**src/rtl/anton_neopixel_pkg.sv**
```systemverilog
// rtl/anton_neopixel_pkg.sv - shared state encoding, defaults and helpers for the NeoPixel sequencer
package anton_neopixel_pkg;

    localparam logic [1:0] ST_IDLE     = 2'd0;
    localparam logic [1:0] ST_TRANSMIT = 2'd1;
    localparam logic [1:0] ST_LATCH    = 2'd2;
    localparam logic [1:0] ST_HALT     = 2'd3;

    localparam int CHANNELS_DEFAULT    = 3;
    localparam int PATTERN_LEN_DEFAULT = 8;
    // 50 us latch gap at 6.4 MHz
    localparam int RESET_DELAY_DEFAULT = 320;

    function automatic int CLOG2(input int value);
        int result = 0;
        for (int i = 0; i < 31; i++) begin
            if ((1 << i) < value) result = i + 1;
        end
        return result;
    endfunction

endpackage

```
**src/rtl/anton_neopixel_addr_map.sv**
```systemverilog
// rtl/anton_neopixel_addr_map.sv - wire-order remap and buffer byte-address generation
module anton_neopixel_addr_map
    import anton_neopixel_pkg::*;
#(
    parameter int CHANNELS  = CHANNELS_DEFAULT,
    parameter int ADDR_BITS = 8
) (
    input  logic [ADDR_BITS-1:0] pixelIx,
    input  logic [1:0]           channelIx,
    input  logic [7:0]           regOrder,
    input  logic                 regCtrl32bit,
    output logic [ADDR_BITS-1:0] bufAddr
);

    localparam logic [1:0]           MC_MAX = 2'(CHANNELS - 1);
    localparam logic [ADDR_BITS-1:0] CH_MUL = ADDR_BITS'(CHANNELS);

    logic [1:0] mc;
    logic [1:0] mcPacked;

    always_comb begin
        mc = regOrder[1:0];
        case (channelIx)
            2'd0:    mc = regOrder[1:0];
            2'd1:    mc = regOrder[3:2];
            2'd2:    mc = regOrder[5:4];
            default: mc = regOrder[7:6];
        endcase
    end

    // A packed pixel has no byte beyond CHANNELS-1, so out-of-range slots read the last channel
    assign mcPacked = (mc > MC_MAX) ? MC_MAX : mc;

    assign bufAddr = regCtrl32bit ? {pixelIx[ADDR_BITS-3:0], mc}
                                  : pixelIx * CH_MUL + ADDR_BITS'(mcPacked);

endmodule

```
**src/rtl/anton_neopixel_stream_sequencer.sv**
```systemverilog
// rtl/anton_neopixel_stream_sequencer.sv - frame FSM and bit/channel/pixel counter chain
module anton_neopixel_stream_sequencer
    import anton_neopixel_pkg::*;
#(
    parameter int CHANNELS    = CHANNELS_DEFAULT,
    parameter int PIXELS_MAX  = 64,
    parameter int ADDR_BITS   = CLOG2(PIXELS_MAX * 4),
    parameter int PATTERN_LEN = PATTERN_LEN_DEFAULT,
    parameter int RESET_DELAY = RESET_DELAY_DEFAULT
) (
    input  logic                 clk6_4mhz,
    input  logic                 rstn,
    input  logic                 regCtrlInit,
    input  logic                 regCtrlRun,
    input  logic                 regCtrlLoop,
    input  logic                 regCtrlLimit,
    input  logic                 regCtrl32bit,
    input  logic [12:0]          regMax,
    input  logic [7:0]           regOrder,
    input  logic                 initSlow,
    output logic                 initSlowDone,
    output logic [3:0]           bitPatternIx,
    output logic [2:0]           pixelBitIx,
    output logic [1:0]           channelIx,
    output logic [ADDR_BITS-1:0] pixelIx,
    output logic [ADDR_BITS-1:0] bufAddr,
    output logic [1:0]           state,
    output logic                 streamOutput,
    output logic                 streamReset,
    output logic                 streamBitOf,
    output logic                 streamPixelOf,
    output logic                 frameDone
);

    localparam int                    LATCH_BITS = CLOG2(RESET_DELAY + 1);
    localparam logic [3:0]            PAT_LAST   = 4'(PATTERN_LEN - 1);
    localparam logic [1:0]            CH_LAST    = 2'(CHANNELS - 1);
    localparam logic [12:0]           PIX_LAST   = 13'(PIXELS_MAX - 1);
    localparam logic [LATCH_BITS-1:0] LATCH_LAST = LATCH_BITS'(RESET_DELAY - 1);

    logic [LATCH_BITS-1:0] latchCnt;
    logic                  initSlowPend;
    logic                  stopReq;
    logic                  patWrap;
    logic                  bitWrap;
    logic                  chWrap;
    logic                  isLast;
    logic                  latchEnd;
    logic [12:0]           lastIx;
    logic [12:0]           pixelIxWide;

    assign stopReq     = regCtrlInit || !regCtrlRun;
    assign lastIx      = !regCtrlLimit ? PIX_LAST : ((regMax < PIX_LAST) ? regMax : PIX_LAST);
    assign pixelIxWide = 13'(pixelIx);
    // >= rather than == so a regMax lowered below the current pixel still ends the frame
    assign isLast      = pixelIxWide >= lastIx;

    assign patWrap  = (state == ST_TRANSMIT) && (bitPatternIx == PAT_LAST);
    assign bitWrap  = patWrap && (pixelBitIx == 3'd0);
    assign chWrap   = bitWrap && (channelIx == CH_LAST);
    assign latchEnd = (state == ST_LATCH) && (latchCnt == LATCH_LAST);

    assign streamOutput  = state == ST_TRANSMIT;
    assign streamReset   = state == ST_LATCH;
    assign streamBitOf   = patWrap;
    assign streamPixelOf = chWrap && isLast;
    assign frameDone     = latchEnd && !stopReq;

    always_ff @(posedge clk6_4mhz or negedge rstn) begin
        if (!rstn) begin
            state    <= ST_IDLE;
            latchCnt <= '0;
        end else if (stopReq) begin
            state    <= ST_IDLE;
            latchCnt <= '0;
        end else begin
            case (state)
                ST_IDLE: state <= ST_TRANSMIT;
                ST_TRANSMIT: begin
                    if (streamPixelOf) state <= ST_LATCH;
                end
                ST_LATCH: begin
                    if (latchEnd) begin
                        state    <= regCtrlLoop ? ST_TRANSMIT : ST_HALT;
                        latchCnt <= '0;
                    end else begin
                        latchCnt <= latchCnt + LATCH_BITS'(1);
                    end
                end
                default: ;
            endcase
        end
    end

    always_ff @(posedge clk6_4mhz or negedge rstn) begin
        if (!rstn) begin
            bitPatternIx <= '0;
            pixelBitIx   <= '0;
            channelIx    <= '0;
            pixelIx      <= '0;
        end else if (stopReq || initSlow) begin
            bitPatternIx <= '0;
            pixelBitIx   <= '0;
            channelIx    <= '0;
            pixelIx      <= '0;
        end else if (state == ST_IDLE) begin
            // Leaving IDLE: the first data bit on the wire is the MSB
            bitPatternIx <= '0;
            pixelBitIx   <= 3'd7;
            channelIx    <= '0;
            pixelIx      <= '0;
        end else if (state == ST_TRANSMIT) begin
            bitPatternIx <= patWrap ? 4'd0 : bitPatternIx + 4'd1;
            if (patWrap) pixelBitIx <= pixelBitIx - 3'd1;
            if (bitWrap) channelIx <= chWrap ? 2'd0 : channelIx + 2'd1;
            if (chWrap) pixelIx <= isLast ? '0 : pixelIx + ADDR_BITS'(1);
        end
    end

    always_ff @(posedge clk6_4mhz or negedge rstn) begin
        if (!rstn) begin
            initSlowPend <= 1'b0;
            initSlowDone <= 1'b0;
        end else begin
            initSlowPend <= initSlow;
            initSlowDone <= initSlowPend;
        end
    end

    anton_neopixel_addr_map #(
        .CHANNELS  (CHANNELS),
        .ADDR_BITS (ADDR_BITS)
    ) u_addr_map (
        .pixelIx      (pixelIx),
        .channelIx    (channelIx),
        .regOrder     (regOrder),
        .regCtrl32bit (regCtrl32bit),
        .bufAddr      (bufAddr)
    );

endmodule

```
**config.mk**
```make
export PLATFORM = asap7
export DESIGN_NAME = anton_neopixel_stream_sequencer
export DESIGN_NICKNAME = d
export VERILOG_FILES = /design/src/rtl/anton_neopixel_pkg.sv /design/src/rtl/anton_neopixel_addr_map.sv /design/src/rtl/anton_neopixel_stream_sequencer.sv
export SDC_FILE = /design/constraint.sdc
export NUM_CORES = 1
export LEC_CHECK = 0
export ABC_CLOCK_PERIOD_IN_PS = 520
export BUFFER_PORTS_ARGS = -buffer_cell BUFx2_ASAP7_75t_R
export CORE_MARGIN = 1
export CORE_UTILIZATION = 23
export CORNER = TC
export DETAILED_ROUTE_END_ITERATION = 10
export SLEW_MARGIN = 20
export SYNTH_ARGS = -nofsm -noshare
export SYNTH_HDL_FRONTEND = slang
export SYNTH_HIERARCHICAL = 1
export SYNTH_MINIMUM_KEEP_SIZE = 0
export SYNTH_SLANG_ARGS = --single-unit
```
**constraint.sdc**
```tcl
# times in ps, capacitances in fF
create_clock -name clk6_4mhz -period 520 [get_ports clk6_4mhz]
set_input_delay 52 -clock clk6_4mhz [delete_from_list [all_inputs] [get_ports clk6_4mhz]]
set_output_delay 52 -clock clk6_4mhz [all_outputs]
set_load 5 [all_outputs]
```
-- Word level (Yosys, flattened, before mapping)
Cells that the tools add are included.
- flip-flop bits (word level): 30
- bits of input ports: 29
- logic and storage cells: 80
- add/subtract/negate cells: 6
- multipliers: 1
- order comparisons: 3
- equality and inequality tests: 8
- multiplexer cells: 31
- reduce and logical (&&, ||, !) cells: 23
- operator list (cell ; number):
    2-to-1 mux 8 bit ; 6
    2-to-1 mux 9 bit ; 3
    2-to-1 mux 13 bit ; 2
    2-to-1 mux 2 bit ; 10
    2-to-1 mux 4 bit ; 4
    greater-or-equal comparator 8 x 13 -> 1 bit ; 1
    < comparator 13 x 6 -> 1 bit, second input constant ; 1
    2-to-1 mux 3 bit ; 4
    case mux 2 bit (3 select lines) ; 2
    nonzero test 3 bit ; 4
    adder 9 x 1 -> 9 bit, second input constant ; 1
    equality test 9 bit, second input constant ; 1
    adder 8 x 1 -> 8 bit, second input constant ; 1
    adder 8 x 2 -> 8 bit ; 1
    multiplier 8 x 2 -> 8 bit, second input constant ; 1
    logical AND 1 bit ; 6
    inequality test 3 x 1 -> 1 bit, second input constant ; 2
    AND reduction 2 bit ; 3
    adder 4 x 1 -> 4 bit, second input constant ; 1
    equality test 2 x 1 -> 1 bit, second input constant ; 2
    equality test 2 bit, second input constant ; 2
    equality test 4 x 3 -> 1 bit, second input constant ; 1
    logical NOT 2 bit ; 2
    nonzero test 4 bit ; 1
    other kinds (8) ; 10

-- Depth between registers and ports, before layout
Gate-level depths: netlist of run 1.
- word-level depth: 9
- mapped depth: 15

-- Modules after synthesis
Netlist of run 1, hierarchy kept.
- by module, submodules not included (module ; times used ; cells each ; area each (um^2) ; seq. area each (um^2)):
    anton_neopixel_stream_sequencer ; 1 ; 173 ; 23.838 ; 10.614
    anton_neopixel_addr_map ; 1 ; 94 ; 9.754 ; 0.000

-- Worst setup path after synthesis of run 1
No wires, ideal clock.
- kind: register to output
- start point: register channelIx[1]
- end point: output port bufAddr[7]
- arrival: 512.9 ps
- data required time: 468.0 ps
- slack: -44.9 ps
- cell stages (with the launch flop): 16
- path buffers: 2
- cells stage by stage: DFFASRHQNx1 INVx1 BUFx6f NAND2x1 OA211x2 AO21x1 BUFx6f FAx1 FAx1 INVx1 OA211x2 AO21x1 AO32x1 AO221x1 OR3x1 OA211x2
- word-level cells in the longest chain between the ends: 6
- elaborated cells on any way between the ends: 8
- RTL lines (item ; line ; RTL):
    start, declared ; anton_neopixel_stream_sequencer.sv:24 ; output logic [1:0] channelIx,
    start signal, assigned ; anton_neopixel_stream_sequencer.sv:115 ; if (bitWrap) channelIx <= chWrap ? 2'd0 : channelIx + 2'd1;
    equality test 2 bit (tied with other cells) ; anton_neopixel_addr_map.sv:23 ; case (channelIx)
    case mux 2 bit (3 select lines) (*) ; anton_neopixel_addr_map.sv:23 ;
    greater-than comparator 2 bit ; anton_neopixel_addr_map.sv:32 ; assign mcPacked = (mc > MC_MAX) ? MC_MAX : mc;
    2-to-1 mux 2 bit (*) ; anton_neopixel_addr_map.sv:32 ;
    adder 8 x 2 -> 8 bit (*) ; anton_neopixel_addr_map.sv:35 ; : pixelIx * CH_MUL + ADDR_BITS'(mcPacked);
    2-to-1 mux 8 bit (*) ; anton_neopixel_addr_map.sv:34 ; assign bufAddr = regCtrl32bit ? {pixelIx[ADDR_BITS-3:0], mc}
    end, declared ; anton_neopixel_stream_sequencer.sv:26 ; output logic [ADDR_BITS-1:0] bufAddr,
Mark *: on every way between the ends. The rest lies on a longest branch, timed or not.

-- Worst setup path in the final report of run 1
Ends and elaborated chain as after synthesis.

==> metrics.csv, run 1 <==
metric;value;unit
WL final;761;µm
Pwr Total;0.0918;mW
CP endpoint kind;output port;
Avg Cell Area, Syn;0.126;µm²
Non-Filler Instances;463;
Achievable Freq;1750;MHz
# rows;44;
placed cell area;42.3;µm²
ys async rst share;1.00;
max incr delay on CP;73;ps
Fin Hold WS;5.05;ps
clock share of power;0.344;
Max clock buf depth;2;
Final period util;1.10;
#FFs+latches synth;28;
failing checks;setup timing;
placed cells;451;
CP dominant cell by count;OA211x2;
global route overflow;0;
commonest non-fill, non-tap cell in the layout;BUFx2;
post-synth top area share;0.316;
fin nets;407;
Multi-input gate area;20.2;µm²
Die Y;14.1;µm
die area;198;µm²
CTS root buf;BUFx4;
Combinational Power Share;0.249;
Setup Skew;2.98;ps
Avg WL per Cell;1.64;µm
YS warnings;33;
most frequent cells in the layout;56 x BUFx2, 34 x INVx1, 28 x DFFASRHQNx1, 28 x TIEHIx1;
Core Region;143;µm²
total CTS buffers;3;
Synth Flop Type;DFFASRHQNx1;
outcome;finished, violations left;
final core utilization;0.307;
vias;2779;
Top delay family on crit path;compound AO/OA/AOI/OAI gates;
leak pwr;38.3;nW
Detail Route Antenna Nets;0;
Setup WS pre-CTS;4.95;ps
worst slew pin tran;128;ps
Max Cap Violations;0;
Clock Pin Slew Worst Setup and Hold Paths;30;ps
WP data required;468;ps
slowest stage cell, crit path;DFFASRHQNx1;
first-pass GRT wire length;1220;µm
Sw Ratio;0.370;
final max-slew violation count;0;
WL M4;63;µm
fillers;705;
DR vias/cell;6.00;
Area Overhead vs Synth;30.8;%
vias in the first global route;2692;
H-tree depth;1;
die width;14.1;µm
Startpoint Class;flop;
drt first pass iters;2;
initial cell density of the core;0.235;
critical path, cell by cell;INVx3, NAND2x1, OA211x2, AO21x2, AND3x4, FAx1, INVx1, OA211x2, AO21x1, AO32x1, AO221x1, OR3x1, OA211x2, BUFx6f;
Pint;0.0578;mW
final instance area;43.9;µm²
IO Port Bufs;59;
min cycle time layout;571;ps
Post-Syn Instances;267;
endpoints failing hold;0;
M2 Wirelength;309;µm
crit path max fanout;6;
Max VDD drop;1.36;mV
setup_tns;-104;ps
I/O Pins;62;
largest net degree at the start of global routing;29;
final setup margin;-51.3;ps
final setup vio count;3;
CTS tree;done;
Tightest Hold Check Type;primary input to flop;
Yosys cell types;41;
Yosys top cell by area;DFFASRHQNx1;
Clock Sinks;28;
Sequential Area;10.6;µm²
share of cells above drive strength 1;0.440;
synthesized cell area;33.6;µm²
Sequential Power Share;0.407;
WS Path Type;flop to output port;
Critical Path AT;519;ps
DR iter-0 viols;67;
detailed-placement wirelength estimate;611;µm
Switching Power;0.0339;mW
Remaining DRCs;0;
power density cells;2090;nW/µm²
total track usage;0.0462;
M3 Routed Length;362;µm
Skew-Pair Late Insertion Delay;56;ps
WP buf/inv;3;
gpl congestion;0.529;
number of diodes;0;
Seq/Total Area, Yosys;0.316;
top post-synthesis cells by area;DFFASRHQNx1 32%, AND3x1 5.7%, XNOR2x2 5.7%;
RSZ-0062 raised after global routing;true;
Max-slew headroom;0.598;
==> Yosys cell counts (3+ instances only) <==
library cell  instances
AND2x2               11
AND3x1               22
AND4x1                4
AO21x1               19
AO22x1                3
AO32x1                5
AOI21x1               4
BUFx2                 6
DFFASRHQNx1          28
INVx1                37
INVx2                 4
NAND2x1              12
NAND3x1               3
NOR2x1               10
OA211x2              13
OA21x2               13
OAI21x1               4
OR2x2                12
OR3x1                 7
OR4x1                 5
OR5x1                 5
XNOR2x2              12
==> layer usage <==
metal,up-vias,global-route usage,share of wire
M1,1098,-,-
M2,1510,0.105,0.41
M3,138,0.0953,0.48
M4,33,0.0142,0.083
M5,0,0.00866,0.033
M6,0,0,0
M7,-,0,0
==> power by group through the flow <==
stage | registers (mW) | clock network, mW | logic [mW]
after floorplan | 0.0385 | 0 | 0.0142
after global placement | 0.0386 | 0 | 0.0216
after detailed placement | 0.0386 | 0 | 0.0217
after CTS | 0.0374 | 0.0317 | 0.0226
after global routing | 0.0374 | 0.0332 | 0.0241
final | 0.0374 | 0.0315 | 0.0229
==> final cells by class <==
cell class / count / share of cell area
flip-flops and latches: 28 / 0.242
clock inverters: 1 / 0.00166
tie cells: 36 / 0.0358
clock buffers: 3 / 0.00697
inverters: 43 / 0.0468
well taps: 88 / 0.0584
multi-input cells: 183 / 0.459
repair buffers: 81 / 0.149
==> path summary, 6_finish.rpt <==
path                              start            end  slack [ps]  cells past startpoint
min in group asynchronous          rstn  pixelBitIx[1]          12                      1
hold reg to reg            initSlowPend   initSlowDone          45                      1
max in group asynchronous          rstn    latchCnt[4]         480                      1
setup reg to reg               state[1]     pixelIx[4]         163                      6
setup / recovery           channelIx[1]     bufAddr[7]         -51                     14
hold / removal              regCtrlInit       state[1]           5                      2
==> logic make-up after synthesis <==
| kind of cell | count (synthesis) | share of synthesized area |
|---|---|---|
| AO/OA/AOI/OAI | 70 | 0.234 |
| XOR/XNOR | 15 | 0.0725 |
| adder cells (fa/ha/maj) | 2 | 0.0122 |
| buffers and inverters | 54 | 0.0898 |
| flip-flops | 28 | 0.316 |
| other | 2 | 0.00260 |
| AND/OR/NAND/NOR | 96 | 0.273 |
==> sequential cells by signal, indices dropped and copies added (netlist names) <==
name,count
state,2
initSlowDone,1
channelIx,2
pixelIx,6
latchCnt,9
pixelBitIx,3
bitPatternIx,4
initSlowPend,1
==> timing repair <==
| item | 4_1_cts | 5_1_grt |
|---|---|---|
| endpoints found under the hold margin | 1 | 0 |
| pin swaps | 10 | 6 |
| setup buffers | 6 | 2 |
| setup endpoints to repair | 3 | 3 |
| hold buffers | 1 | 0 |
| gates resized for setup | 13 | 3 |
No activity file was read; power rests on OpenSTA's default activity.
==> run 2: changes to the inputs <==
--- a/config.mk
+++ b/config.mk
@@ -7,7 +7,7 @@
 export LEC_CHECK = 0
 export ABC_CLOCK_PERIOD_IN_PS = 520
 export BUFFER_PORTS_ARGS = -buffer_cell BUFx2_ASAP7_75t_R
-export CORE_MARGIN = 1
+export CORE_MARGIN = 2
 export CORE_UTILIZATION = 23
 export CORNER = TC
 export DETAILED_ROUTE_END_ITERATION = 10
==> metrics.csv, run 2 (synthesis results as in run 1) <==
metric;value;unit
Final period util;1.09;
Non-Filler Instances;463;
commonest non-fill, non-tap cell in the layout;BUFx2;
Core Region;142;µm²
I/O Pins;62;
worst slew pin tran;124;ps
final core utilization;0.309;
vias;2761;
Setup Skew;3.17;ps
clock share of power;0.374;
Pwr Total;0.0964;mW
DR vias/cell;5.96;
Max Cap Violations;0;
Sw Ratio;0.340;
endpoints failing hold;0;
gpl congestion;0.518;
Combinational Power Share;0.238;
Multi-input gate area;20.1;µm²
outcome;finished, violations left;
min cycle time layout;569;ps
Achievable Freq;1760;MHz
CP endpoint kind;output port;
IO Port Bufs;59;
fin nets;407;
Tightest Hold Check Type;primary input to flop;
# rows;44;
first-pass GRT wire length;1250;µm
Remaining DRCs;0;
Largest regs;latchCnt: 9 flops, pixelIx: 6 flops, bitPatternIx: 4 flops;
fillers;694;
WL final;766;µm
Critical Path AT;517;ps
Max VDD drop;0.797;mV
Max-slew headroom;0.613;
leak pwr;38.4;nW
CTS tree;done;
WP data required;468;ps
Clock Pin Slew Worst Setup and Hold Paths;29;ps
Die Y;16.1;µm
Detail Route Antenna Nets;0;
detailed-placement wirelength estimate;628;µm
crit path max fanout;6;
WL M4;76;µm
Pint;0.0636;mW
power density cells;2190;nW/µm²
Fin Hold WS;6.15;ps
placed cells;453;
Sequential Area;10.6;µm²
total track usage;0.0356;
placed cell area;42.4;µm²
number of diodes;0;
vias in the first global route;2666;
CTS root buf;BUFx4;
Area Overhead vs Synth;30.9;%
Skew-Pair Late Insertion Delay;55;ps
max reg flops;9;
initial cell density of the core;0.236;
H-tree depth;1;
M2 Wirelength;316;µm
Clock Sinks;28;
global route overflow;0;
total CTS buffers;3;
largest net degree at the start of global routing;29;
final max-slew violation count;0;
M3 Routed Length;333;µm
DR iter-0 viols;59;
share of cells above drive strength 1;0.437;
final instance area;44.0;µm²
Avg WL per Cell;1.65;µm
WS Path Type;flop to output port;
die area;259;µm²
failing checks;setup timing;
die width;16.1;µm
Startpoint Class;flop;
final setup vio count;3;
Sequential Power Share;0.388;
RSZ-0062 raised after global routing;true;
most frequent cells in the layout;56 x BUFx2, 34 x INVx1, 28 x DFFASRHQNx1, 28 x TIEHIx1, 21 x AND3x1;
Switching Power;0.0328;mW
Biggest register;latchCnt;
drt first pass iters;4;
final setup margin;-49.2;ps
Max clock buf depth;2;
run 2: changes by cell type in the layout (fill, tap and decap cells not counted), sizes merged:
cell	change
BUF	+1
INV	-1
run 2: worst max-delay path, stage by stage, from the launching register on:
cell         delay, ps
DFFASRHQNx1         72
INVx3               20
NAND2x1             10
OA211x2             35
AO21x2              32
AND3x4              31
FAx1                27
INVx1               24
OA211x2             35
AO21x1              22
AO32x1              33
AO221x1             33
OR3x1               29
OA211x2             37
BUFx6f              21
run 2: what timing repair did:
item / in CTS / in global routing
pin swaps: 15 / 7
hold buffers: 1 / 0
setup buffers: 5 / 2
endpoints found under the setup margin: 3 / 4
hold endpoints to repair: 1 / 0
gates resized for setup: 14 / 3
run 2: worst paths after layout:
| kind | from | to | depth (start not counted) | slack, ps |
|---|---|---|---|---|
| max in group asynchronous | rstn | channelIx[1] | 1 | 480 |
| min in group asynchronous | rstn | latchCnt[0] | 1 | 11 |
| worst min-delay path | regCtrlInit | state[1] | 2 | 6 |
| worst min register to register | initSlowPend | initSlowDone | 1 | 45 |
| worst max register to register | bitPatternIx[1] | pixelIx[4] | 6 | 165 |
| worst max-delay path | channelIx[1] | bufAddr[7] | 14 | -49 |
run 2: final cells by class:
class / instances / share of cell area
flip-flops and latches: 28 / 0.241
inverters: 43 / 0.0468
clock buffers: 4 / 0.0109
well taps: 88 / 0.0584
multi-input cells: 183 / 0.456
repair buffers: 81 / 0.151
tie cells: 36 / 0.0358
run 2: routing by layer:
metal | part of all wire | vias up | track usage
M1 | - | 1096 | -
M7 | 0 | - | 0
M3 | 0.43 | 171 | 0.0640
M6 | 0 | 0 | 0
M5 | 0.051 | 0 | 0.0132
M4 | 0.099 | 30 | 0.0147
M2 | 0.41 | 1464 | 0.0822
run 2: metrics by stage:
| stage | setup slack (ps) | TNS (ps) |
|---|---|---|
| global placement | 10.6 | 0 |
| detailed placement | 6.15 | 0 |
| floorplan | -21.8 | -27.9 |
| global route | -66.0 | -145 |
| finish | -49.2 | -96.7 |
| CTS | -52.6 | -102 |
run 2: power groups by stage:
stage | logic, mW | registers, mW | clock network (mW)
floorplan | 0.0142 | 0.0385 | 0
global placement | 0.0215 | 0.0386 | 0
detailed placement | 0.0216 | 0.0386 | 0
CTS | 0.0227 | 0.0374 | 0.0369
global route | 0.0243 | 0.0374 | 0.0386
finish | 0.0230 | 0.0374 | 0.0361
==> run 3: changes to the inputs <==
--- a/config.mk
+++ b/config.mk
@@ -7,10 +7,13 @@
 export LEC_CHECK = 0
 export ABC_CLOCK_PERIOD_IN_PS = 520
 export BUFFER_PORTS_ARGS = -buffer_cell BUFx2_ASAP7_75t_R
+export CELL_PAD_IN_SITES_DETAIL_PLACEMENT = 2
+export CELL_PAD_IN_SITES_GLOBAL_PLACEMENT = 2
 export CORE_MARGIN = 2
 export CORE_UTILIZATION = 23
 export CORNER = TC
 export DETAILED_ROUTE_END_ITERATION = 10
+export PLACE_DENSITY_LB_ADDON = 0.1
 export SLEW_MARGIN = 20
 export SYNTH_ARGS = -nofsm -noshare
 export SYNTH_HDL_FRONTEND = slang
==> metrics.csv, run 3 (synthesis results as in run 1) <==
metric;value;unit
Skew-Pair Late Insertion Delay;56;ps
Die Y;16.1;µm
worst slew pin tran;134;ps
Setup Skew;3.34;ps
Biggest register;latchCnt;
commonest non-fill, non-tap cell in the layout;BUFx2;
leak pwr;38.9;nW
IO Port Bufs;59;
CTS root buf;BUFx4;
initial cell density of the core;0.236;
R2R cell count;6;
vias;2807;
max reg flops;9;
Tightest Hold Check Type;primary input to flop;
Fin Hold WS;3.48;ps
endpoints failing hold;0;
DR iter-0 viols;53;
share of cells above drive strength 1;0.444;
failing checks;setup timing;
Max clock buf depth;2;
number of diodes;0;
WS Path Type;flop to output port;
I/O Pins;62;
# rows;44;
Remaining DRCs;0;
final setup margin;-47.1;ps
Avg WL per Cell;1.93;µm
Detail Route Antenna Nets;0;
Area Overhead vs Synth;31.6;%
worst hold stages;2;
Max VDD drop;1.02;mV
outcome;finished, violations left;
die width;16.1;µm
drt first pass iters;3;
crit path max fanout;6;
WL final;901;µm
Max-slew headroom;0.583;
Clock Pin Slew Worst Setup and Hold Paths;30;ps
fin nets;410;
vias in the first global route;2908;
Largest regs;latchCnt: 9 flops, pixelIx: 6 flops, bitPatternIx: 4 flops;
Core Region;142;µm²
Pwr Total;0.0920;mW
DR vias/cell;6.02;
RSZ-0062 raised after global routing;true;
CP endpoint kind;output port;
total CTS buffers;3;
detailed-placement wirelength estimate;727;µm
Critical Path AT;515;ps
global route overflow;0;
gpl congestion;0.516;
H-tree depth;1;
most frequent cells in the layout;55 x BUFx2, 34 x INVx1, 28 x DFFASRHQNx1, 28 x TIEHIx1, 23 x BUFx3;
fillers;834;
Max Cap Violations;0;
min cycle time layout;567;ps
Achievable Freq;1760;MHz
final max-slew violation count;0;
Clock Sinks;28;
largest net degree at the start of global routing;29;
first-pass GRT wire length;1470;µm
total track usage;0.0419;
WP data required;468;ps
final setup vio count;4;
Startpoint Class;flop;
Final period util;1.09;
die area;259;µm²
CTS tree;done;
power density cells;2080;nW/µm²
run 3: cell types whose count changed in the layout (fill, tap and decap cells not counted), sizes merged:
cell,previous run,this run
BUF,85,87
INV,43,44
run 3: critical path, stage by stage, from the launching register on:
cell,delay [ps]
DFFASRHQNx1,73
INVx3,20
NAND2x1,10
OA211x2,35
AO21x2,33
FAx1,40
FAx1,33
INVx1,23
OA211x2,30
AO21x1,15
AO32x1,28
BUFx3,20
XNOR2x2,36
AND3x4,30
NOR2x2,11
BUFx6f,20
run 3: area by class of cell:
| class | count | area (µm²) | area share |
|---|---|---|---|
| inverters | 43 | 2.06 | 0.0465 |
| clock buffers | 3 | 0.306 | 0.00693 |
| clock inverters | 1 | 0.0729 | 0.00165 |
| flip-flops and latches | 28 | 10.6 | 0.240 |
| repair buffers | 84 | 6.90 | 0.156 |
| multi-input cells | 183 | 20.1 | 0.455 |
| tie cells | 36 | 1.57 | 0.0356 |
| well taps | 88 | 2.57 | 0.0580 |
run 3: timing repair:
item | 4_1_cts | 5_1_grt
gates resized for setup | 14 | 5
pin swaps | 13 | 5
setup buffers | 5 | 1
endpoints found under the setup margin | 4 | 5
endpoints found under the hold margin | 1 | 0
hold buffers | 1 | 0
run 3: through the flow:
step	cells	util	worst slack [ps]	TNS (ps)	instance area, µm²
detailed placement	457	0.300	5.59	0	42.8
finish	466	0.310	-47.1	-109	44.2
global placement	457	0.300	11.6	0	42.8
floorplan	301	-	-21.8	-27.9	35.2
CTS	466	0.309	-48.6	-108	44.0
global route	466	0.310	-66.1	-178	44.2
run 3: where the power goes:
group | total [mW] | switching [mW] | internal [mW]
Combinational | 0.0232 | 0.0131 | 0.0101
Clock | 0.0314 | 0.0200 | 0.0114
Sequential | 0.0373 | 0.000758 | 0.0366
run 3: final timing paths:
path,slack [ps],from,to
setup / recovery,-47,channelIx[1],bufAddr[5]
hold / removal,3,regCtrlInit,state[1]
setup reg to reg,159,state[1],pixelIx[4]
hold reg to reg,46,initSlowPend,initSlowDone
max in group asynchronous,478,rstn,latchCnt[4]
min in group asynchronous,11,rstn,initSlowPend
run 3: routing by layer:
| metal | share of wire | GRT usage | vias up | wire length (µm) |
|---|---|---|---|---|
| M7 | 0 | 0 | - | 0 |
| M6 | 0 | 0 | 0 | 0 |
| M5 | 0.029 | 0.00714 | 0 | 26 |
| M4 | 0.060 | 0.0153 | 35 | 54 |
| M3 | 0.48 | 0.0876 | 103 | 430 |
| M2 | 0.43 | 0.0912 | 1567 | 389 |
| M1 | - | - | 1102 | - |
